$ cat src/rtl/alu_md_control_pkg.sv
// Shared encodings for the ALU control decoder and its iterative mult/div engine.
// Holds the alu_control codes, alu_op/func constants, FSM states and the decode helper.
package alu_md_control_pkg;

  localparam logic [3:0] CTL_AND = 4'b0000;
  localparam logic [3:0] CTL_OR  = 4'b0001;
  localparam logic [3:0] CTL_ADD = 4'b0010;
  localparam logic [3:0] CTL_BEQ = 4'b0011;
  localparam logic [3:0] CTL_MUL = 4'b0100;
  localparam logic [3:0] CTL_DIV = 4'b0101;
  localparam logic [3:0] CTL_SUB = 4'b0110;
  localparam logic [3:0] CTL_SLT = 4'b0111;
  localparam logic [3:0] CTL_ILL = 4'b1111;

  localparam logic [1:0] OP_MEM   = 2'b00;
  localparam logic [1:0] OP_BEQ   = 2'b01;
  localparam logic [1:0] OP_RTYPE = 2'b10;
  localparam logic [1:0] OP_RSVD  = 2'b11;

  localparam logic [5:0] FN_ADD         = 6'b100000;
  localparam logic [5:0] FN_LEGACY_MULT = 6'b100001;
  localparam logic [5:0] FN_SUB         = 6'b100010;
  localparam logic [5:0] FN_AND         = 6'b100100;
  localparam logic [5:0] FN_OR          = 6'b100101;
  localparam logic [5:0] FN_SLT         = 6'b101010;
  localparam logic [5:0] FN_MULT        = 6'b011000;
  localparam logic [5:0] FN_MULTU       = 6'b011001;
  localparam logic [5:0] FN_DIV         = 6'b011010;
  localparam logic [5:0] FN_DIVU        = 6'b011011;

  typedef enum logic [2:0] {
    ST_IDLE = 3'd0,
    ST_MUL  = 3'd1,
    ST_DIV  = 3'd2,
    ST_FIX  = 3'd3,
    ST_DONE = 3'd4
  } state_t;

  typedef struct packed {
    logic [3:0] ctl;
    logic       illegal;
    logic       is_mul;
    logic       is_div;
    logic       is_signed;
  } decode_t;

  function automatic decode_t decode(input logic [1:0] alu_op, input logic [5:0] func,
                                     input logic legacy_mult);
    decode_t d;
    d = '{ctl: CTL_ILL, illegal: 1'b1, is_mul: 1'b0, is_div: 1'b0, is_signed: 1'b0};
    case (alu_op)
      OP_MEM: begin d.ctl = CTL_ADD; d.illegal = 1'b0; end
      OP_BEQ: begin d.ctl = CTL_BEQ; d.illegal = 1'b0; end
      OP_RTYPE: begin
        d.illegal = 1'b0;
        case (func)
          FN_ADD:   d.ctl = CTL_ADD;
          FN_SUB:   d.ctl = CTL_SUB;
          FN_AND:   d.ctl = CTL_AND;
          FN_OR:    d.ctl = CTL_OR;
          FN_SLT:   d.ctl = CTL_SLT;
          FN_MULT:  begin d.ctl = CTL_MUL; d.is_mul = 1'b1; d.is_signed = 1'b1; end
          FN_MULTU: begin d.ctl = CTL_MUL; d.is_mul = 1'b1; end
          FN_DIV:   begin d.ctl = CTL_DIV; d.is_div = 1'b1; d.is_signed = 1'b1; end
          FN_DIVU:  begin d.ctl = CTL_DIV; d.is_div = 1'b1; end
          FN_LEGACY_MULT: begin
            if (legacy_mult) begin
              d.ctl = CTL_MUL; d.is_mul = 1'b1; d.is_signed = 1'b1;
            end else begin
              d.illegal = 1'b1;
            end
          end
          default:  d.illegal = 1'b1;
        endcase
      end
      default: d.illegal = 1'b1;
    endcase
    return d;
  endfunction

endpackage

$ cat src/rtl/alu_md_control_muldiv_iter.sv
// Iterative shift-add multiplier / restoring divider working on operand magnitudes.
// Sign correction happens in the fix step; hi/lo/div_zero only change on commit.
module muldiv_iter #(
  parameter int W = 32
) (
  input  logic         clk,
  input  logic         rst,
  input  logic         start,
  input  logic         op_div,
  input  logic         op_signed,
  input  logic [W-1:0] a,
  input  logic [W-1:0] b,
  input  logic         step,
  input  logic         fix,
  input  logic         commit,
  output logic         last,
  output logic         b_zero,
  output logic [W-1:0] hi,
  output logic [W-1:0] lo,
  output logic         div_zero
);
  localparam int CW = $clog2(W) + 1;

  logic [W:0]     acc;
  logic [W-1:0]   quo;
  logic [W:0]     dvs;
  logic [W-1:0]   a_keep;
  logic           neg_q, neg_r, is_div;
  logic [CW-1:0]  cnt;

  logic           a_neg, b_neg;
  logic [W-1:0]   a_mag, b_mag;
  logic [W+1:0]   sum;
  logic [W:0]     shifted;
  logic [W+1:0]   diff;
  logic           ge;
  logic [2*W-1:0] prod, prod_fix;
  logic [W-1:0]   q_fix, r_fix;

  // -2^(W-1) negates to 2^(W-1), which is still exact as an unsigned W-bit magnitude.
  assign a_neg = op_signed & a[W-1];
  assign b_neg = op_signed & b[W-1];
  assign a_mag = a_neg ? -a : a;
  assign b_mag = b_neg ? -b : b;

  assign sum      = {1'b0, acc} + (quo[0] ? {1'b0, dvs} : '0);
  assign shifted  = {acc[W-1:0], quo[W-1]};
  assign diff     = {1'b0, shifted} - {1'b0, dvs};
  assign ge       = ~diff[W+1];
  assign prod     = {acc[W-1:0], quo};
  assign prod_fix = neg_q ? -prod : prod;
  assign q_fix    = neg_q ? -quo : quo;
  assign r_fix    = neg_r ? -acc[W-1:0] : acc[W-1:0];

  assign last   = step & (cnt == CW'(W - 1));
  assign b_zero = is_div & (dvs == '0);

  always_ff @(posedge clk or posedge rst) begin
    if (rst) begin
      acc <= '0; quo <= '0; dvs <= '0; a_keep <= '0;
      neg_q <= 1'b0; neg_r <= 1'b0; is_div <= 1'b0; cnt <= '0;
      hi <= '0; lo <= '0; div_zero <= 1'b0;
    end else begin
      if (start) begin
        acc    <= '0;
        quo    <= a_mag;
        dvs    <= {1'b0, b_mag};
        a_keep <= a;
        neg_q  <= a_neg ^ b_neg;
        neg_r  <= a_neg;
        is_div <= op_div;
        cnt    <= '0;
      end else if (step) begin
        cnt <= cnt + 1'b1;
        if (is_div) begin
          acc <= ge ? diff[W:0] : shifted;
          quo <= {quo[W-2:0], ge};
        end else begin
          acc <= sum[W+1:1];
          quo <= {sum[0], quo[W-1:1]};
        end
      end else if (fix) begin
        if (is_div && b_zero) begin
          acc <= {1'b0, a_keep};
          quo <= '1;
        end else if (is_div) begin
          acc <= {1'b0, r_fix};
          quo <= q_fix;
        end else begin
          {acc, quo} <= {1'b0, prod_fix};
        end
      end
      if (commit) begin
        hi <= acc[W-1:0];
        lo <= quo;
        if (is_div) div_zero <= b_zero;
      end
    end
  end

endmodule

$ cat src/rtl/alu_md_control.sv
// ALU control decoder: single-cycle ops answer in one cycle, mult/div run through muldiv_iter.
// Handshake: a request is taken on a rising edge with valid_in && ready_out; out_valid pulses once per result.
module alu_md_control
  import alu_md_control_pkg::*;
#(
  parameter int W           = 32,
  parameter int LEGACY_MULT = 1
) (
  input  logic         clk,
  input  logic         reset,
  input  logic         valid_in,
  output logic         ready_out,
  input  logic [1:0]   alu_op,
  input  logic [5:0]   func,
  input  logic [W-1:0] a,
  input  logic [W-1:0] b,
  output logic [3:0]   alu_control,
  output logic         illegal,
  output logic         out_valid,
  output logic [W-1:0] hi,
  output logic [W-1:0] lo,
  output logic         div_zero
);
  state_t  state, state_nx;
  decode_t dec;
  logic    accept, start_md, step, fix, commit, last, b_zero;

  assign dec      = decode(alu_op, func, LEGACY_MULT != 0);
  assign accept   = valid_in & ready_out;
  assign start_md = accept & (dec.is_mul | dec.is_div);

  always_ff @(posedge clk or posedge reset) begin
    if (reset) state <= ST_IDLE;
    else       state <= state_nx;
  end

  always_comb begin
    state_nx = state;
    case (state)
      ST_IDLE: if (start_md) state_nx = dec.is_div ? ST_DIV : ST_MUL;
      ST_MUL:  if (last) state_nx = ST_FIX;
      ST_DIV:  if (b_zero || last) state_nx = ST_FIX;
      ST_FIX:  state_nx = ST_DONE;
      ST_DONE: state_nx = ST_IDLE;
      default: state_nx = ST_IDLE;
    endcase
  end

  always_comb begin
    ready_out = (state == ST_IDLE);
    step      = (state == ST_MUL) || (state == ST_DIV);
    fix       = (state == ST_FIX);
    commit    = (state == ST_DONE);
  end

  always_ff @(posedge clk or posedge reset) begin
    if (reset) begin
      alu_control <= 4'b0000;
      illegal     <= 1'b0;
      out_valid   <= 1'b0;
    end else begin
      out_valid <= (accept & ~(dec.is_mul | dec.is_div)) | commit;
      if (accept) begin
        alu_control <= dec.ctl;
        illegal     <= dec.illegal;
      end
    end
  end

  muldiv_iter #(.W(W)) u_iter (
    .clk       (clk),
    .rst       (reset),
    .start     (start_md),
    .op_div    (dec.is_div),
    .op_signed (dec.is_signed),
    .a         (a),
    .b         (b),
    .step      (step),
    .fix       (fix),
    .commit    (commit),
    .last      (last),
    .b_zero    (b_zero),
    .hi        (hi),
    .lo        (lo),
    .div_zero  (div_zero)
  );

endmodule

$ cat config.mk
export PLATFORM = ihp-sg13g2
export DESIGN_NAME = alu_md_control
export DESIGN_NICKNAME = d
export VERILOG_FILES = /design/src/rtl/alu_md_control_pkg.sv /design/src/rtl/alu_md_control_muldiv_iter.sv /design/src/rtl/alu_md_control.sv
export SDC_FILE = /design/constraint.sdc
export NUM_CORES = 1
export LEC_CHECK = 0
export BUFFER_PORTS_ARGS = -buffer_cell sg13g2_buf_2
export CORE_MARGIN = 25
export CORE_UTILIZATION = 34
export DETAILED_ROUTE_END_ITERATION = 7
export GPL_TIMING_DRIVEN = 0
export PLACE_DENSITY = 0.5
export SYNTH_ARGS = -nofsm -noshare
export SYNTH_HDL_FRONTEND = slang
export SYNTH_HIERARCHICAL = 1
export SYNTH_SLANG_ARGS = --single-unit
$ cat constraint.sdc
create_clock -name clk -period 8 [get_ports clk]
set_clock_uncertainty 0.2 [all_clocks]
set_input_delay 2.4 -clock clk [delete_from_list [all_inputs] [get_ports clk]]
set_output_delay 2.4 -clock clk [all_outputs]
set_load 0.01 [all_outputs]
$ cat ihp-sg13g2_excerpts/config.mk
# From ihp-sg13g2/config.mk (excerpt)
# The design's config.mk overrides what is set with ?=.
export DONT_USE_CELLS += \
sg13g2_lgcp_1 \
sg13g2_sighold \
sg13g2_slgcp_1 \
sg13g2_dfrbp_2
export CORE_MARGIN ?= 17.5
export PLACE_DENSITY ?= 0.65
export MIN_ROUTING_LAYER    ?= Metal2
export MAX_ROUTING_LAYER    ?= Metal5
$ cat ihp-sg13g2_excerpts/tech.lef
# From ihp-sg13g2/lef/sg13g2_tech.lef (excerpt)
LAYER Metal2
  TYPE ROUTING ;
  DIRECTION VERTICAL ;
  PITCH 0.48 ;
  WIDTH 0.20 ;
END Metal2
LAYER Metal3
  TYPE ROUTING ;
  DIRECTION HORIZONTAL ;
  PITCH 0.42 ;
  WIDTH 0.20 ;
END Metal3
LAYER Metal4
  TYPE ROUTING ;
  DIRECTION VERTICAL ;
  PITCH 0.48 ;
  WIDTH 0.20 ;
END Metal4
LAYER Metal5
  TYPE ROUTING ;
  DIRECTION HORIZONTAL ;
  PITCH 0.42 ;
  WIDTH 0.20 ;
END Metal5
# From ihp-sg13g2/lef/sg13g2_stdcell.lef (excerpt)
SITE CoreSite
  CLASS CORE ;
  SIZE 0.48 BY 3.78 ;
END CoreSite
$ cat ihp-sg13g2_excerpts/setRC.tcl
# From ihp-sg13g2/setRC.tcl (excerpt)
# Resistance in kohm and capacitance in pF, per um of wire. Final timing uses extracted values instead.
set_layer_rc -layer Metal2 -resistance 2.53519E-03 -capacitance 1.69121E-04
set_layer_rc -layer Metal3 -resistance 1.54329E-03 -capacitance 1.82832E-04
set_layer_rc -layer Metal4 -resistance 6.31424E-04 -capacitance 1.66454E-04
set_layer_rc -layer Metal5 -resistance 6.84051E-04 -capacitance 8.57431E-05
set_wire_rc -signal -resistance 2.07259E-03 -capacitance 1.73072E-04
set_wire_rc -clock -resistance 2.48603E-03 -capacitance 1.44812E-04
$ cat ihp-sg13g2_excerpts/cells.lib
/* Excerpt of the cell library that the flow read, with its values unchanged. It holds, for a
   selection of cell families, the type with the most instances after synthesis (run 1). It also
   covers part of the worst setup path after layout (run 1). Delay tables are given for some arcs of
   that path, cut to the rows and columns near its slews and loads. Further tables are examples,
   with their first few index points only. Other cells, attributes and tables are omitted. */
/* ihp-sg13g2/lib/sg13g2_stdcell_typ_1p20V_25C.lib */
library (sg13g2_stdcell_typ_1p20V_25C) {
  delay_model : table_lookup;
  capacitive_load_unit (1,pf);
  leakage_power_unit : "1pW";
  time_unit : "1ns";
  voltage_unit : "1V";
  nom_temperature : 25;
  nom_voltage : 1.2;
  operating_conditions (sg13g2_stdcell_typ_1p20V_25C) {
    process : 1;
    temperature : 25;
    voltage : 1.2;
  }
  lu_table_template (TIMING_DELAY_7x7ds1) {
    variable_1 : input_net_transition;
    variable_2 : total_output_net_capacitance;
  }
  power_lut_template (passive_POWER_7x1ds1) {
    variable_1 : input_transition_time;
  }
  cell (sg13g2_a21oi_1) {
    area : 9.072;
    pin (Y) {
      direction : "output";
      function : "!((A1*A2)+B1)";
      timing () {
        related_pin : "A1";
        timing_sense : negative_unate;
        timing_type : combinational;
        cell_fall (TIMING_DELAY_7x7ds1) {
          index_1 ("0.0186, 0.0966, 0.174");
          index_2 ("0.001, 0.0234");
          values ( \
            "0.0394872, 0.134277", \
            "0.0686326, 0.176287", \
            "0.0868663, 0.213236" \
          );
        }
      }
    }
    pin (A1) {
      direction : "input";
      capacitance : 0.00301392;
      rise_capacitance : 0.00298592;
      fall_capacitance : 0.00304192;
    }
    pin (A2) {
      direction : "input";
      capacitance : 0.00304949;
      rise_capacitance : 0.00309582;
      fall_capacitance : 0.00300316;
    }
    pin (B1) {
      direction : "input";
      capacitance : 0.00287829;
      rise_capacitance : 0.0029488;
      fall_capacitance : 0.00280779;
    }
  }
  cell (sg13g2_and2_1) {
    area : 9.072;
    pin (X) {
      direction : "output";
      function : "(A*B)";
      timing () {
        related_pin : "B";
        timing_sense : positive_unate;
        timing_type : combinational;
        cell_rise (TIMING_DELAY_7x7ds1) {
          index_1 ("0.0966, 0.174");
          index_2 ("0.001, 0.0234");
          values ( \
            "0.101782, 0.171414", \
            "0.12286, 0.19369" \
          );
        }
      }
    }
    pin (A) {
      direction : "input";
      capacitance : 0.00254256;
      rise_capacitance : 0.00254437;
      fall_capacitance : 0.00254074;
    }
    pin (B) {
      direction : "input";
      capacitance : 0.00253612;
      rise_capacitance : 0.0025895;
      fall_capacitance : 0.00248274;
    }
  }
  cell (sg13g2_buf_1) {
    area : 7.2576;
    pin (X) {
      direction : "output";
      function : "A";
      timing () {
        related_pin : "A";
        timing_sense : positive_unate;
        timing_type : combinational;
        cell_rise (TIMING_DELAY_7x7ds1) {
          index_1 ("0.0186, 0.0966, 0.174, 0.3294, 0.6408, 1.263");
          index_2 ("0.001, 0.0234, 0.039, 0.0648, 0.108");
          values ( \
            "0.0497009, 0.115315, 0.158891, 0.230819, 0.350969", \
            "0.0829743, 0.149228, 0.192875, 0.26469, 0.385024", \
            "0.103788, 0.170779, 0.214343, 0.286279, 0.406452", \
            "0.132908, 0.202704, 0.246186, 0.317797, 0.437829", \
            "0.172056, 0.249008, 0.292117, 0.363637, 0.483223", \
            "0.224761, 0.315172, 0.358203, 0.429152, 0.5489" \
          );
        }
      }
    }
    pin (A) {
      direction : "input";
      capacitance : 0.00226339;
      rise_capacitance : 0.00229273;
      fall_capacitance : 0.00223405;
    }
  }
  cell (sg13g2_buf_2) {
    area : 9.072;
    pin (X) {
      direction : "output";
      function : "A";
      timing () {
        related_pin : "A";
        timing_sense : positive_unate;
        timing_type : combinational;
        cell_fall (TIMING_DELAY_7x7ds1) {
          index_1 ("0.0186, 0.0966");
          index_2 ("0.001, 0.0468, 0.078");
          values ( \
            "0.0610477, 0.122568, 0.157706", \
            "0.0973287, 0.160149, 0.195372" \
          );
        }
      }
    }
    pin (A) {
      direction : "input";
      capacitance : 0.00261926;
      rise_capacitance : 0.002663;
      fall_capacitance : 0.00257552;
    }
  }
  cell (sg13g2_dfrbpq_1) {
    area : 48.9888;
    cell_leakage_power : 510.516;
    pin (Q) {
      direction : "output";
      function : "IQ";
    }
    pin (CLK) {
      direction : "input";
      capacitance : 0.00276968;
      rise_capacitance : 0.00296935;
      fall_capacitance : 0.00253673;
      internal_power () {
        rise_power (passive_POWER_7x1ds1) {
          index_1 ("0.0186, 0.0966");
          values ( \
            "0.0110468, 0.0106605" \
          );
        }
      }
    }
    pin (D) {
      direction : "input";
      capacitance : 0.00141962;
      rise_capacitance : 0.00140953;
      fall_capacitance : 0.00142972;
    }
    pin (RESET_B) {
      direction : "input";
      capacitance : 0.00508666;
      rise_capacitance : 0.00509659;
      fall_capacitance : 0.00507838;
    }
    ff (IQ,IQN) {
      clear : "RESET_B'";
      clocked_on : "CLK";
      next_state : "D";
    }
  }
  cell (sg13g2_nand2_1) {
    area : 7.2576;
    cell_leakage_power : 81.2456;
    pin (Y) {
      direction : "output";
      function : "!(A*B)";
    }
    pin (A) {
      direction : "input";
      capacitance : 0.00288593;
      rise_capacitance : 0.00292764;
      fall_capacitance : 0.00284422;
    }
    pin (B) {
      direction : "input";
      capacitance : 0.00297812;
      rise_capacitance : 0.00309603;
      fall_capacitance : 0.0028602;
    }
  }
  cell (sg13g2_nand3_1) {
    area : 9.072;
    pin (Y) {
      direction : "output";
      function : "!(A*B*C)";
      timing () {
        related_pin : "C";
        timing_sense : negative_unate;
        timing_type : combinational;
        cell_fall (TIMING_DELAY_7x7ds1) {
          index_1 ("0.174, 0.3294");
          index_2 ("0.001, 0.0234");
          values ( \
            "0.099889, 0.250183", \
            "0.123249, 0.295429" \
          );
        }
      }
    }
    pin (A) {
      direction : "input";
      capacitance : 0.00287977;
      rise_capacitance : 0.00291574;
      fall_capacitance : 0.0028438;
    }
    pin (B) {
      direction : "input";
      capacitance : 0.00300949;
      rise_capacitance : 0.00311491;
      fall_capacitance : 0.00290407;
    }
    pin (C) {
      direction : "input";
      capacitance : 0.00297917;
      rise_capacitance : 0.00310025;
      fall_capacitance : 0.00285809;
    }
  }
  cell (sg13g2_nor2_1) {
    area : 7.2576;
    cell_leakage_power : 82.9235;
    pin (Y) {
      direction : "output";
      function : "!(A+B)";
      timing () {
        related_pin : "A";
        timing_sense : negative_unate;
        timing_type : combinational;
        cell_rise (TIMING_DELAY_7x7ds1) {
          index_1 ("0.0186, 0.0966, 0.174");
          index_2 ("0.001, 0.0234, 0.039");
          values ( \
            "0.0419479, 0.172917, 0.262696", \
            "0.0656106, 0.20404, 0.294121", \
            "0.078468, 0.231196, 0.322426" \
          );
        }
      }
    }
    pin (A) {
      direction : "input";
      capacitance : 0.00304068;
      rise_capacitance : 0.00301218;
      fall_capacitance : 0.00306918;
    }
    pin (B) {
      direction : "input";
      capacitance : 0.00291906;
      rise_capacitance : 0.00299277;
      fall_capacitance : 0.00284534;
    }
  }
  cell (sg13g2_o21ai_1) {
    area : 9.072;
    cell_leakage_power : 126.64;
    pin (Y) {
      direction : "output";
      function : "!((A1+A2)*B1)";
    }
    pin (A1) {
      direction : "input";
      capacitance : 0.00337155;
      rise_capacitance : 0.00346418;
      fall_capacitance : 0.00327892;
    }
    pin (A2) {
      direction : "input";
      capacitance : 0.0033406;
      rise_capacitance : 0.00352754;
      fall_capacitance : 0.00315366;
    }
    pin (B1) {
      direction : "input";
      capacitance : 0.00320963;
      rise_capacitance : 0.00329962;
      fall_capacitance : 0.00311964;
    }
  }
}
# Yosys cells after proc, flatten, opt, wreduce, memory -nomap -nowiden
# Cells that the tools add are included.
[word_totals]
rom_bits = 0
latchBits = 0
word_cells = 110
output_inout_bits = 72
ff_bits = 212
ramBits = 0
input_bits = 75
n_memories = 0
[op_classes]
add_sub_neg = 8
reduce_logical = 19
eq_ne = 21
div = 0
mul = 0
bitwise = 12
order_cmp = 0
n_shift = 0
mux = 34
[ops]
columns = ["op", "count"]
rows = [
  ["32-bit two-way mux", 12],
  ["33-bit two-way mux", 6],
  ["32-bit negation", 4],
  ["64-bit two-way mux", 1],
  ["64-bit negation", 1],
  ["6-bit equality test (second input constant)", 6],
  ["33-bit by 34-bit adder with 34-bit output", 1],
  ["33-bit by 32-bit subtractor with 34-bit output", 1],
  ["33-bit zero test", 1],
  ["6-bit by 5-bit equality test with 1-bit output (second input constant)", 5],
  ["4-bit case mux with 7 select lines", 1],
  ["3-bit two-way mux", 4],
  ["6-bit two-way mux", 2],
  ["3-bit case mux with 4 select lines", 1],
  ["4-bit case mux with 3 select lines", 1],
  ["10-bit OR reduction", 1],
  ["1-bit bitwise AND", 7],
  ["6-bit by 1-bit adder with 6-bit output (second input constant)", 1],
  ["3-bit by 2-bit equality test with 1-bit output (second input constant)", 2],
  ["3-bit AND reduction", 2],
  ["3-bit OR reduction", 2],
  ["5-bit by 3-bit != test with 1-bit output (second input constant)", 1],
  ["5-bit nonzero test", 1],
  ["1-bit two-way mux", 4],
  ["other kinds (20)", 26],
]

# Depth between registers and ports, before layout
# Gate-level depths: netlist (run 1).
[depth]
ltp_word = 8
ltp_mapped = 22
depth_no_buf = 16

# Cells and area by module
# The synthesis (run 1) kept the hierarchy.
[by_module_without_submodules]
columns = ["mod", "area_each_um2", "cells_each", "seq_area_each_um2", "instances"]
rows = [
  ["muldiv_iter", 30488.5, 2230, 9944.7, 1],
  ["alu_md_control", 985.2, 74, 391.9, 1],
]

# Worst setup path before layout (run 1)
# Ideal clock, no wire load.
[synth_timing]
path_kind = "input -> register"
start = "input a[1]"
end = "register u_iter.quo[29]"
stages = 19
arrival_time_ns = 4.661
t_required_ns = 7.669
path_slack_ns = 3.008
setup_ns = 0.131
path_buffers = 4
cell_sequence = "buf_2 or4_1 buf_2 nor4_2 and4_1 buf_2 and4_1 buf_2 nand4_1 nor4_2 nand2b_2 or4_1 nor2_2 nand3_1 o21ai_1 xnor2_1 a221oi_1 a21o_1 a22oi_1"
[synth_between]
elab_chain_cells = 3
[synth_lines]
columns = ["item", "line", "rtl"]
rows = [
  ["start: declaration", "alu_md_control.sv:15", "input logic [W-1:0] a,"],
  ["32-bit negation", "alu_md_control_muldiv_iter.sv:43", "assign a_mag = a_neg ? -a : a;"],
  ["32-bit two-way mux", "alu_md_control_muldiv_iter.sv:43", ""],
  ["32-bit two-way mux", "alu_md_control_muldiv_iter.sv:64", "if (start) begin"],
  ["end signal: assignment", "alu_md_control_muldiv_iter.sv:66", "quo <= a_mag;"],
  ["end signal: assignment", "alu_md_control_muldiv_iter.sv:77", "quo <= {quo[W-2:0], ge};"],
  ["end signal: assignment", "alu_md_control_muldiv_iter.sv:80", "quo <= {sum[0], quo[W-1:1]};"],
  ["end: declaration", "alu_md_control_muldiv_iter.sv:25", "logic [W-1:0] quo;"],
]
# No other way between the ends.
# A chain may end at the register's enable or synchronous reset.

# Worst setup path in the final report (run 1)
[layout_timing]
start = "input func[1]"
end = "register u_iter.dvs[2]"
[layout_between]
elab_chain_cells = 6
word_cells_on_any_way = 16
cone_classes = "eq/ne: 5; mux: 5; bitwise: 3; reduce/logical: 3"
[layout_lines]
columns = ["item", "line", "rtl"]
rows = [
  ["start: declaration", "alu_md_control.sv:14", "input logic [5:0] func,"],
  ["6-bit equality test / 6-bit by 5-bit equality test with 1-bit output (equally long branches)", "alu_md_control_pkg.sv:56", "case (func)"],
  ["3-bit OR reduction (no line) / 2-bit OR reduction (equally long branches)", "--", ""],
  ["1-bit two-way mux", "alu_md_control_pkg.sv:56", ""],
  ["3-bit two-way mux (*)", "alu_md_control_pkg.sv:51", "case (alu_op)"],
  ["1-bit bitwise OR (*)", "alu_md_control.sv:30", "assign start_md = accept & (dec.is_mul | dec.is_div);"],
  ["1-bit bitwise AND (*)", "alu_md_control.sv:30", ""],
  ["named net start_md", "alu_md_control.sv:26", "logic accept, start_md, step, fix, commit, last, b_zero;"],
  ["end signal: assignment", "alu_md_control_muldiv_iter.sv:67", "dvs <= {1'b0, b_mag};"],
  ["end: declaration", "alu_md_control_muldiv_iter.sv:26", "logic [W:0] dvs;"],
]
# Mark *: on every way through the listed nets, which the timed path passes. The rest lies on a longest branch.

# Use of the excerpt's cells after synthesis (run 1)
[synth_cell_usage]
columns = ["cell", "count", "area_um2"]
rows = [
  ["o21ai_1", 274, 2485.7],
  ["nor2_1", 219, 1589.4],
  ["nand2_1", 218, 1582.2],
  ["dfrbpq_1", 211, 10336.6],
  ["buf_1", 208, 1509.6],
  ["a21oi_1", 181, 1642.0],
  ["nand3_1", 64, 580.6],
  ["buf_2", 31, 281.2],
  ["and2_1", 20, 181.4],
  ["other types (31)", 878, 11284.8],
  ["total", 2304, 31473.6],
]

# Cell delays on the worst setup path of the routed design (run 1)
# With extracted wires. A load is pins plus wire; the timer also models wire resistance, so a delay can differ from the table's value at that load.
[layout_launch]
path_kind = "input -> register"
port_arrival_ns = 2.4000
[layout_arcs]
columns = ["cell", "arc", "edges", "input_wire_delay_ns", "in_slew_ns", "fanout", "output_load_pF", "cell_delay_ns"]
rows = [
  ["buf_2", "A to X", "fall to fall", 0.0001, 0.0001, 7, 0.0294, 0.0900],
  ["nor2_1", "A to Y", "fall to rise", 0.0006, 0.0564, 5, 0.0206, 0.1713],
  ["nand3_1", "C to Y", "rise to fall", 0.0001, 0.1840, 1, 0.0044, 0.1245],
  ["a21oi_1", "A2 to Y", "fall to rise", 0.0000, 0.0789, 4, 0.0150, 0.1616],
  ["and2_1", "B to X", "rise to rise", 0.0001, 0.1505, 1, 0.0043, 0.1267],
  ["buf_1", "A to X", "rise to rise", 0.0000, 0.0335, 7, 0.0655, 0.2376],
  ["buf_1", "A to X", "rise to rise", 0.0031, 0.2708, 3, 0.0179, 0.1735],
  ["buf_1", "A to X", "rise to rise", 0.0002, 0.0844, 8, 0.0532, 0.2268],
  ["buf_1", "A to X", "rise to rise", 0.0004, 0.2211, 3, 0.0365, 0.2166],
  ["buf_1", "A to X", "rise to rise", 0.0003, 0.1550, 8, 0.0495, 0.2379],
  ["buf_1", "A to X", "rise to rise", 0.0001, 0.2063, 3, 0.0297, 0.1946],
  ["buf_1", "A to X", "rise to rise", 0.0003, 0.1278, 8, 0.0868, 0.3311],
  ["buf_1", "A to X", "rise to rise", 0.0004, 0.3549, 3, 0.0576, 0.3007],
  ["buf_1", "A to X", "rise to rise", 0.0015, 0.2395, 8, 0.0410, 0.2331],
  ["a21oi_1", "A1 to Y", "rise to fall", 0.0003, 0.1728, 1, 0.0043, 0.1051],
]
[layout_capture]
arrival_time_ns = 5.3385
t_required_ns = 7.9288
path_slack_ns = 2.5903

==> tab_implementation.tex, run 1 <==
\begin{tabular}{lr}
\hline
Metric & Value \\
\hline
\multicolumn{2}{l}{\textbf{Drt}} \\
Detail Route Antenna Nets & 0 \\
Post-detailed-route DRC marker count & 0 \\
Detailed-route via count & between 15000 and 20000 \\
Vias per cell & just under 7 \\
Number of DRC violations after detailed-routing iteration 0 & roughly 1300 \\
Total routed wirelength & between 100 and 150 mm \\
Routed length per placed instance & roughly 38 um \\
Number of iterations in the first detailed-routing pass & 7 \\
\multicolumn{2}{l}{\textbf{Pwr}} \\
Cell-internal power & 0.00362 W \\
Static power due to leakage & 3670 nW \\
Combinational cell fraction of total power & approximately 51\% \\
Reported net switching power & approximately 0.0023 W \\
Peak VDD IR & between 2 and 2.5 mV \\
Sequential fraction of design power & between 30\% and 40\% \\
Power per cell area & around 170 nW/um\^{}2 \\
Part of the total power dissipated in the clock network & between 10\% and 20\% \\
Switching fraction of total power & between 30\% and 40\% \\
\multicolumn{2}{l}{\textbf{STA}} \\
Post-route clock period utilization & 67.6\% \\
Post-layout worst setup margin & 2590 ps \\
Pins over their fanout limit & 0 \\
Final-report hold violation count & 0 \\
Worst relative slew slack & 78.7\% \\
Sum Neg Setup Slack & 0 ps \\
Worst-margin pin slew & $\sim$530 ps \\
Unrepaired setup endpoints after global routing & false \\
Maximum frequency from static timing analysis & roughly 180 MHz \\
Final max-slew violation count & 0 \\
Post-route minimum period & between 5000 and 6000 ps \\
Count of endpoints failing setup in the final report & 0 \\
\multicolumn{2}{l}{\textbf{Global route}} \\
Global-route wire length before repair & $\sim$140 mm \\
Vias in the first global route & roughly 18000 \\
Largest net degree at the start of global routing & 9 \\
Total routing resource utilization after global routing & around a tenth \\
Initial antenna violation count & 1 \\
Total global routing overflow & 0 \\
\multicolumn{2}{l}{\textbf{Worst setup path}} \\
Crit path cell chain & buf\_2 -> nor2\_1 -> nand3\_1 -> a21oi\_1 -> and2\_1 -> buf\_1 -> buf\_1 -> buf\_1 -> buf\_1 -> buf\_1 -> buf\_1 -> buf\_1 -> buf\_1 -> buf\_1 -> a21oi\_1 \\
Dominant cell type by count on the critical path & sg13g2\_buf\_1 \\
Path type of the worst setup path & in -> reg \\
Startpoint type of the worst setup path & primary input \\
Maximum fanout along the worst path & 8 \\
Crit path buf inv count & 10 \\
Required time at the worst-slack endpoint & $\sim$7900 ps \\
Worst setup EP type & register \\
Worst path top cell family by delay & buffers and inverters \\
Arrival time of data at the critical path endpoint & roughly 5300 ps \\
Maximum cell stage delay along the critical path & between 300 and 400 ps \\
Slowest stage cell on the critical path & sg13g2\_buf\_1 \\
\multicolumn{2}{l}{\textbf{Placed design}} \\
DP Wirelength & 81.9 mm \\
Worst setup slack after placement & roughly 2200 ps \\
Count of buffers inserted at the top-level ports & between 100 and 150 \\
Placed cell areas & between 30000 and 40000 um\^{}2 \\
Final RePlAce weighted congestion & just over 0.5 \\
\multicolumn{2}{l}{\textbf{Final layout}} \\
Number of antenna repair diodes & 0 \\
Post-Layout Inst Area & between 30000 and 40000 um\^{}2 \\
Count of nets after finishing & roughly 2700 \\
Signed area change from the synthesized netlist to the final layout & 13.0\% \\
Post-route core utilization & $\sim$39\% \\
Share of post-route cells with drive strength above 1 & between 10\% and 20\% \\
\multicolumn{2}{l}{\textbf{Clocking}} \\
Clock network latency to the later pin of the worst-skew pair & $\sim$270 ps \\
Hold-fix buffers at CTS & 0 \\
Clock tree from TritonCTS & built \\
CTS Sinks & around 210 \\
H-tree depth & 2 \\
Buffers inserted during post-CTS setup optimization & 0 \\
Post-CTS clock slew at the launch and capture registers of the worst setup and hold paths & about 20 ps \\
CTS Buffer Depth & 3 \\
Cell chosen for the clock root & sg13g2\_buf\_16 \\
TritonCTS buffer count & 32 \\
Number of gates given a new drive strength after cts & 0 \\
\multicolumn{2}{l}{\textbf{Hold path}} \\
Min-Delay Path Class & reg -> reg \\
\multicolumn{2}{l}{\textbf{Synth}} \\
Seq/Total Area, Yosys & between 30 and 40\% \\
Dominant register cell in the synthesized netlist & sg13g2\_dfrbpq\_1 \\
Mean cell area of the mapped netlist & approximately 14 um\^{}2 \\
Number of distinct library cells after synthesis & 40 \\
Mapped cell area & $\sim$31000 um\^{}2 \\
YS warnings & 4 \\
Flop and latch count out of synthesis & 211 \\
Post-synthesis net count & between 2000 and 2500 \\
Cells after Synth & approximately 2300 \\
\multicolumn{2}{l}{\textbf{Floorplan}} \\
Die footprint & 126000 um\^{}2 \\
Die height & 354 um \\
Number of top-level pins & $\sim$150 \\
Die Width & $\sim$350 um \\
Tap cells & 0 \\
Number of rows created at floorplan & 80 \\
Initial Util & about a third \\
Core Region & $\sim$90000 um\^{}2 \\
\multicolumn{2}{l}{\textbf{Flow run}} \\
Max-cap violation count & 0 \\
\multicolumn{2}{l}{\textbf{Outcome}} \\
Result of the run & completed \\
\hline
\end{tabular}
[cell usage after synthesis, types with 20 or more instances]
cell type / number / area share (%)
sg13g2_nand2_1: 218 / 5.0
sg13g2_a21o_1: 42 / 1.7
sg13g2_xor2_1: 49 / 2.3
sg13g2_nor4_1: 21 / 0.73
sg13g2_a221oi_1: 51 / 2.4
sg13g2_nand2b_1: 44 / 1.3
sg13g2_mux2_1: 112 / 6.5
sg13g2_nand3_1: 64 / 1.8
sg13g2_dfrbpq_1: 211 / 33
sg13g2_buf_2: 31 / 0.89
sg13g2_a21oi_1: 181 / 5.2
sg13g2_and2_1: 20 / 0.58
sg13g2_xnor2_1: 148 / 6.8
sg13g2_buf_1: 208 / 4.8
sg13g2_or2_1: 21 / 0.61
sg13g2_nor3_1: 54 / 1.6
sg13g2_inv_1: 105 / 1.8
sg13g2_a22oi_1: 68 / 2.3
sg13g2_nor2b_1: 30 / 0.86
sg13g2_nor2_1: 219 / 5.0
sg13g2_o21ai_1: 274 / 7.9
[power groups by stage]
| stage | combinational [W] | sequential, W | clock (W) |
|---|---|---|---|
| after CTS | 0.00300 | 0.00193 | 0.000980 |
| after detailed placement | 0.00298 | 0.00194 | 0 |
| after global routing | 0.00331 | 0.00195 | 0.00102 |
| after floorplan | 0.00201 | 0.00195 | 0 |
| final | 0.00303 | 0.00193 | 0.000975 |
| after global placement | 0.00282 | 0.00196 | 0 |
[placed cells by master (no fill, tap or decap), types with 68 or more instances in the layout]
cell             instances
sg13g2_buf_1           392
sg13g2_o21ai_1         274
sg13g2_nor2_1          219
sg13g2_nand2_1         218
sg13g2_dfrbpq_1        211
sg13g2_a21oi_1         181
sg13g2_buf_2           166
sg13g2_xnor2_1         148
sg13g2_mux2_1          112
sg13g2_inv_1           105
sg13g2_a22oi_1          68
[per-layer routing]
metal	global-route usage, %	share of wire, %	wire length (um)
Metal5	0	0.096	97
Metal4	0.476	6.1	6200
Metal3	17.8	48	48700
Metal2	23.3	46	46300
[path summary, 6_finish.rpt]
| check | startpoint | end | slack [ps] | cells past startpoint |
|---|---|---|---|---|
| worst max-delay path | func[1] | u_iter/dvs[2] | 2590 | 15 |
| worst min-delay path | alu_control[2] | alu_control[2] | 90 | 2 |
| worst max register to register | u_iter/quo[0] | u_iter/acc[1] | 3760 | 19 |
| worst min register to register | alu_control[2] | alu_control[2] | 90 | 2 |
| max in group asynchronous | reset | u_iter/lo[20] | 4110 | 7 |
| min in group asynchronous | reset | alu_control[1] | 2350 | 2 |
[cell type report]
type / count / area, um^2
timing repair buffer: 319 / 2560
sequential: 211 / 10300
clock buffer: 34 / 1540
inverter: 112 / 626
multi-input combinational: 1703 / 17800
buffer: 278 / 2750
fill: 5999 / 56200
[sequential cells by signal, indices dropped and copies added, names as in the netlist, 4 cells and up]
| signal | flops |
|---|---|
| alu_control | 4 |
| u_iter/cnt | 6 |
| u_iter/lo | 32 |
| u_iter/a_keep | 32 |
| u_iter/dvs | 32 |
| u_iter/hi | 32 |
| u_iter/quo | 32 |
| u_iter/acc | 33 |
[cells by family (layout without fill, tap and decap cells)]
logic type | after synthesis | in the layout | synth area share (%)
compound gates | 618 | 618 | 19.6
buf+inv | 390 | 743 | 10.7
flops | 211 | 211 | 32.8
xor+xnor | 197 | 197 | 9.09
mux | 113 | 113 | 6.52
simple gates | 775 | 775 | 21.2
[stage by stage]
step / total power (W) / cells / hold WS (ps)
floorplan: 0.00396 / 2304 / 79.7
global route: 0.00628 / 2657 / 114
CTS: 0.00591 / 2657 / 95.0
detailed placement: 0.00492 / 2623 / 86.9
finish: 0.00593 / 2657 / 89.1
global placement: 0.00478 / 2439 / 76.7
[worst register-to-register path, stage by stage (launching register included)]
cell and delay (ps):
sg13g2_dfrbpq_1 170, sg13g2_buf_4 100, sg13g2_buf_1 290, sg13g2_buf_1 220, sg13g2_buf_1 130, sg13g2_buf_1 180
sg13g2_buf_1 140, sg13g2_buf_1 260, sg13g2_buf_1 240, sg13g2_buf_1 310, sg13g2_buf_1 260, sg13g2_buf_1 330
sg13g2_buf_1 260, sg13g2_buf_1 400, sg13g2_nand2_1 140, sg13g2_xnor2_1 100, sg13g2_nor2_1 50, sg13g2_a21oi_1 90
sg13g2_a22oi_1 80, sg13g2_o21ai_1 140
No activity file was read; power rests on OpenSTA's default activity.
==> run 2: changes to the inputs <==
--- a/config.mk
+++ b/config.mk
@@ -10,7 +10,7 @@
 export CORE_UTILIZATION = 34
 export DETAILED_ROUTE_END_ITERATION = 7
 export GPL_TIMING_DRIVEN = 0
-export PLACE_DENSITY = 0.5
+export PLACE_DENSITY = 0.52
 export SYNTH_ARGS = -nofsm -noshare
 export SYNTH_HDL_FRONTEND = slang
 export SYNTH_HIERARCHICAL = 1
==> constraint.sdc (replaced) <==
create_clock -name clk -period 4.6 [get_ports clk]
set_clock_uncertainty 0.2 [all_clocks]
set_input_delay 1.38 -clock clk [delete_from_list [all_inputs] [get_ports clk]]
set_output_delay 1.38 -clock clk [all_outputs]
set_load 0.01 [all_outputs]
==> run 2 against run 1 <==
Compared with the run above:
- worst setup slack worse by 2400 ps
- wire length is 1.1% lower
- power increased by 74%
- flip-flop and latch count is the same
- non-clock buffer count grew 2
- cell count barely moved
- final area about the same
- clock-buffer cell count stayed put
- first-iteration DRC count is 3.1% higher
- via count increased by 0.13%
- largest cell class unchanged
==> tab_implementation.tex, run 2 (synthesized netlist as in run 1, its figures left out) <==
\begin{tabular}{lr}
\hline
Metric & Value \\
\hline
\multicolumn{2}{l}{\textbf{STA}} \\
Unrepaired setup endpoints after global routing & false \\
Maximum frequency from static timing analysis & 229 MHz \\
Count of endpoints failing setup in the final report & 0 \\
Post-route clock period utilization & a little over nine tenths \\
Post-route minimum period & 4370 ps \\
Final max-slew violation count & 0 \\
Worst relative slew slack & between 70\% and 80\% \\
Worst-margin pin slew & $\sim$610 ps \\
Pins over their fanout limit & 0 \\
Final-report hold violation count & 0 \\
\multicolumn{2}{l}{\textbf{Clocking}} \\
Hold-fix buffers at CTS & 0 \\
CTS Buffer Depth & 3 \\
Clock network latency to the later pin of the worst-skew pair & $\sim$270 ps \\
CTS Sinks & 211 \\
H-tree depth & 2 \\
Post-CTS clock slew at the launch and capture registers of the worst setup and hold paths & about 30 ps \\
TritonCTS buffer count & 32 \\
Cell chosen for the clock root & sg13g2\_buf\_16 \\
Clock tree from TritonCTS & built \\
\multicolumn{2}{l}{\textbf{Global route}} \\
Total global routing overflow & 0 \\
Largest net degree at the start of global routing & 9 \\
Total routing resource utilization after global routing & about a tenth \\
Global-route wire length before repair & between 100 and 150 mm \\
Vias in the first global route & roughly 18000 \\
Initial antenna violation count & 0 \\
\multicolumn{2}{l}{\textbf{Floorplan}} \\
Number of top-level pins & between 100 and 150 \\
Die footprint & around 130000 um\^{}2 \\
Die Width & approximately 350 um \\
Initial Util & around a third \\
Tap cells & 0 \\
Core Region & 91700 um\^{}2 \\
Die height & roughly 350 um \\
Number of rows created at floorplan & 80 \\
\multicolumn{2}{l}{\textbf{Placed design}} \\
Final RePlAce weighted congestion & between 0.5 and 0.6 \\
Placed cell areas & $\sim$34000 um\^{}2 \\
Count of buffers inserted at the top-level ports & roughly 140 \\
DP Wirelength & a little over 80 mm \\
Placed instance count & $\sim$2600 \\
\multicolumn{2}{l}{\textbf{Drt}} \\
Post-detailed-route DRC marker count & 0 \\
Detail Route Antenna Nets & 0 \\
Vias per cell & a little under 7 \\
Total routed wirelength & around 100 mm \\
Routed length per placed instance & about 38 um \\
Number of DRC violations after detailed-routing iteration 0 & about 1300 \\
Detailed-route via count & between 15000 and 20000 \\
Number of iterations in the first detailed-routing pass & 5 \\
\multicolumn{2}{l}{\textbf{Outcome}} \\
Result of the run & completed \\
\multicolumn{2}{l}{\textbf{Worst setup path}} \\
Maximum fanout along the worst path & 8 \\
Dominant cell type by count on the critical path & sg13g2\_buf\_1 \\
Maximum cell stage delay along the critical path & roughly 280 ps \\
Path type of the worst setup path & in -> reg \\
Arrival time of data at the critical path endpoint & 4300 ps \\
Startpoint type of the worst setup path & primary input \\
Slowest stage cell on the critical path & sg13g2\_buf\_1 \\
Required time at the worst-slack endpoint & about 4500 ps \\
Crit path cell chain & buf\_2 -> nor2\_1 -> nand3\_1 -> a21oi\_1 -> and2\_1 -> buf\_1 -> buf\_1 -> buf\_1 -> buf\_1 -> buf\_1 -> buf\_1 -> buf\_2 -> buf\_1 -> buf\_1 -> a21oi\_1 \\
Worst setup EP type & register \\
\multicolumn{2}{l}{\textbf{Final layout}} \\
Post-Layout Inst Area & 35600 um\^{}2 \\
Finished Layout Cells & around 2700 \\
Most common library cell in the layout ignoring fill and taps & sg13g2\_buf\_1 \\
Number of antenna repair diodes & 0 \\
Largest register FFs & 33 \\
Share of post-route cells with drive strength above 1 & around a tenth \\
Area taken by flip-flops and latches & about 10000 um\^{}2 \\
Count of nets after finishing & roughly 2700 \\
Signed area change from the synthesized netlist to the final layout & 13.1\% \\
Filler Cell Count & around 6000 \\
Area used by multi-input combinational logic & roughly 18000 um\^{}2 \\
Register name with the most flops & u\_iter/acc \\
Leading cell types in the layout, fill and taps excluded & 392 x sg13g2\_buf\_1, 274 x sg13g2\_o21ai\_1, 219 x sg13g2\_nor2\_1 \\
\multicolumn{2}{l}{\textbf{Flow run}} \\
Max-cap violation count & 0 \\
\multicolumn{2}{l}{\textbf{Pwr}} \\
Power per cell area & about 290 nW/um\^{}2 \\
Static power due to leakage & $\sim$3700 nW \\
Peak VDD IR & 8.67 mV \\
\multicolumn{2}{l}{\textbf{Hold path}} \\
Min-Delay Path Class & reg -> reg \\
\hline
\end{tabular}
-- run 2: cell types whose count changed in the layout (fill, tap and decap cells not counted), sizes merged --
cell	change
buf	+2
-- run 2: final timing paths --
path	startpoint	cells after the start	slack (ps)	end
setup / recovery	func[1]	15	230	u_iter/dvs[1]
hold / removal	alu_control[2]	2	90	alu_control[2]
setup reg to reg	u_iter/quo[0]	19	270	u_iter/acc[1]
hold reg to reg	alu_control[2]	2	90	alu_control[2]
max in group asynchronous	reset	6	1910	u_iter/dvs[23]
min in group asynchronous	reset	2	1320	state[2]
-- run 2: through the flow --
| step | power [W] | hold slack, ps | utilization [%] | setup TNS (ps) | setup slack (ps) |
|---|---|---|---|---|---|
| global placement | 0.00827 | 77.9 | 35.6 | -73.2 | -70.7 |
| CTS | 0.0103 | 98.1 | 38.8 | 0 | 148 |
| finish | 0.0103 | 91.4 | 38.8 | 0 | 228 |
| detailed placement | 0.00854 | 80.5 | 37.1 | -2180 | -175 |
| global route | 0.0109 | 124 | 38.8 | 0 | 23.2 |
| floorplan | 0.00686 | 79.7 | - | 0 | 628 |
-- run 2: cell type report --
type                    instances  share of cell area [%]
repair buffers                321                    7.26
flip-flops and latches        211                    29.0
clock buffers                  34                    4.33
multi-input cells            1703                    49.9
inverters                     112                    1.76
plain buffers                 278                    7.72
-- run 2: report_power, final --
part | internal, W | switching, W
Sequential | 0.00321 | 0.000142
Combinational | 0.00201 | 0.00326
Clock | 0.00108 | 0.000612
Total | 0.00629 | 0.00402
-- run 2: critical path, delay by kind of cell --
| family | cells | cell delay (ps) |
|---|---|---|
| buf+inv | 10 | 2190 |
| compound gates | 2 | 280 |
| simple gates | 3 | 440 |
-- run 2: routing by layer --
| layer | wire [um] | GRT usage, % | part of all wire, % | vias up |
|---|---|---|---|---|
| Metal1 | - | - | - | 8723 |
| Metal2 | 46100 | 23.0 | 46 | 8507 |
| Metal3 | 48300 | 17.6 | 48 | 749 |
| Metal4 | 5780 | 0.593 | 5.8 | 19 |
| Metal5 | 114 | 0 | 0.11 | - |
-- run 2: what timing repair did --
item | 4_1_cts | 5_1_grt
setup buffers | 0 | 1
endpoints found under the setup margin | 0 | 16
gates resized for setup | 0 | 1
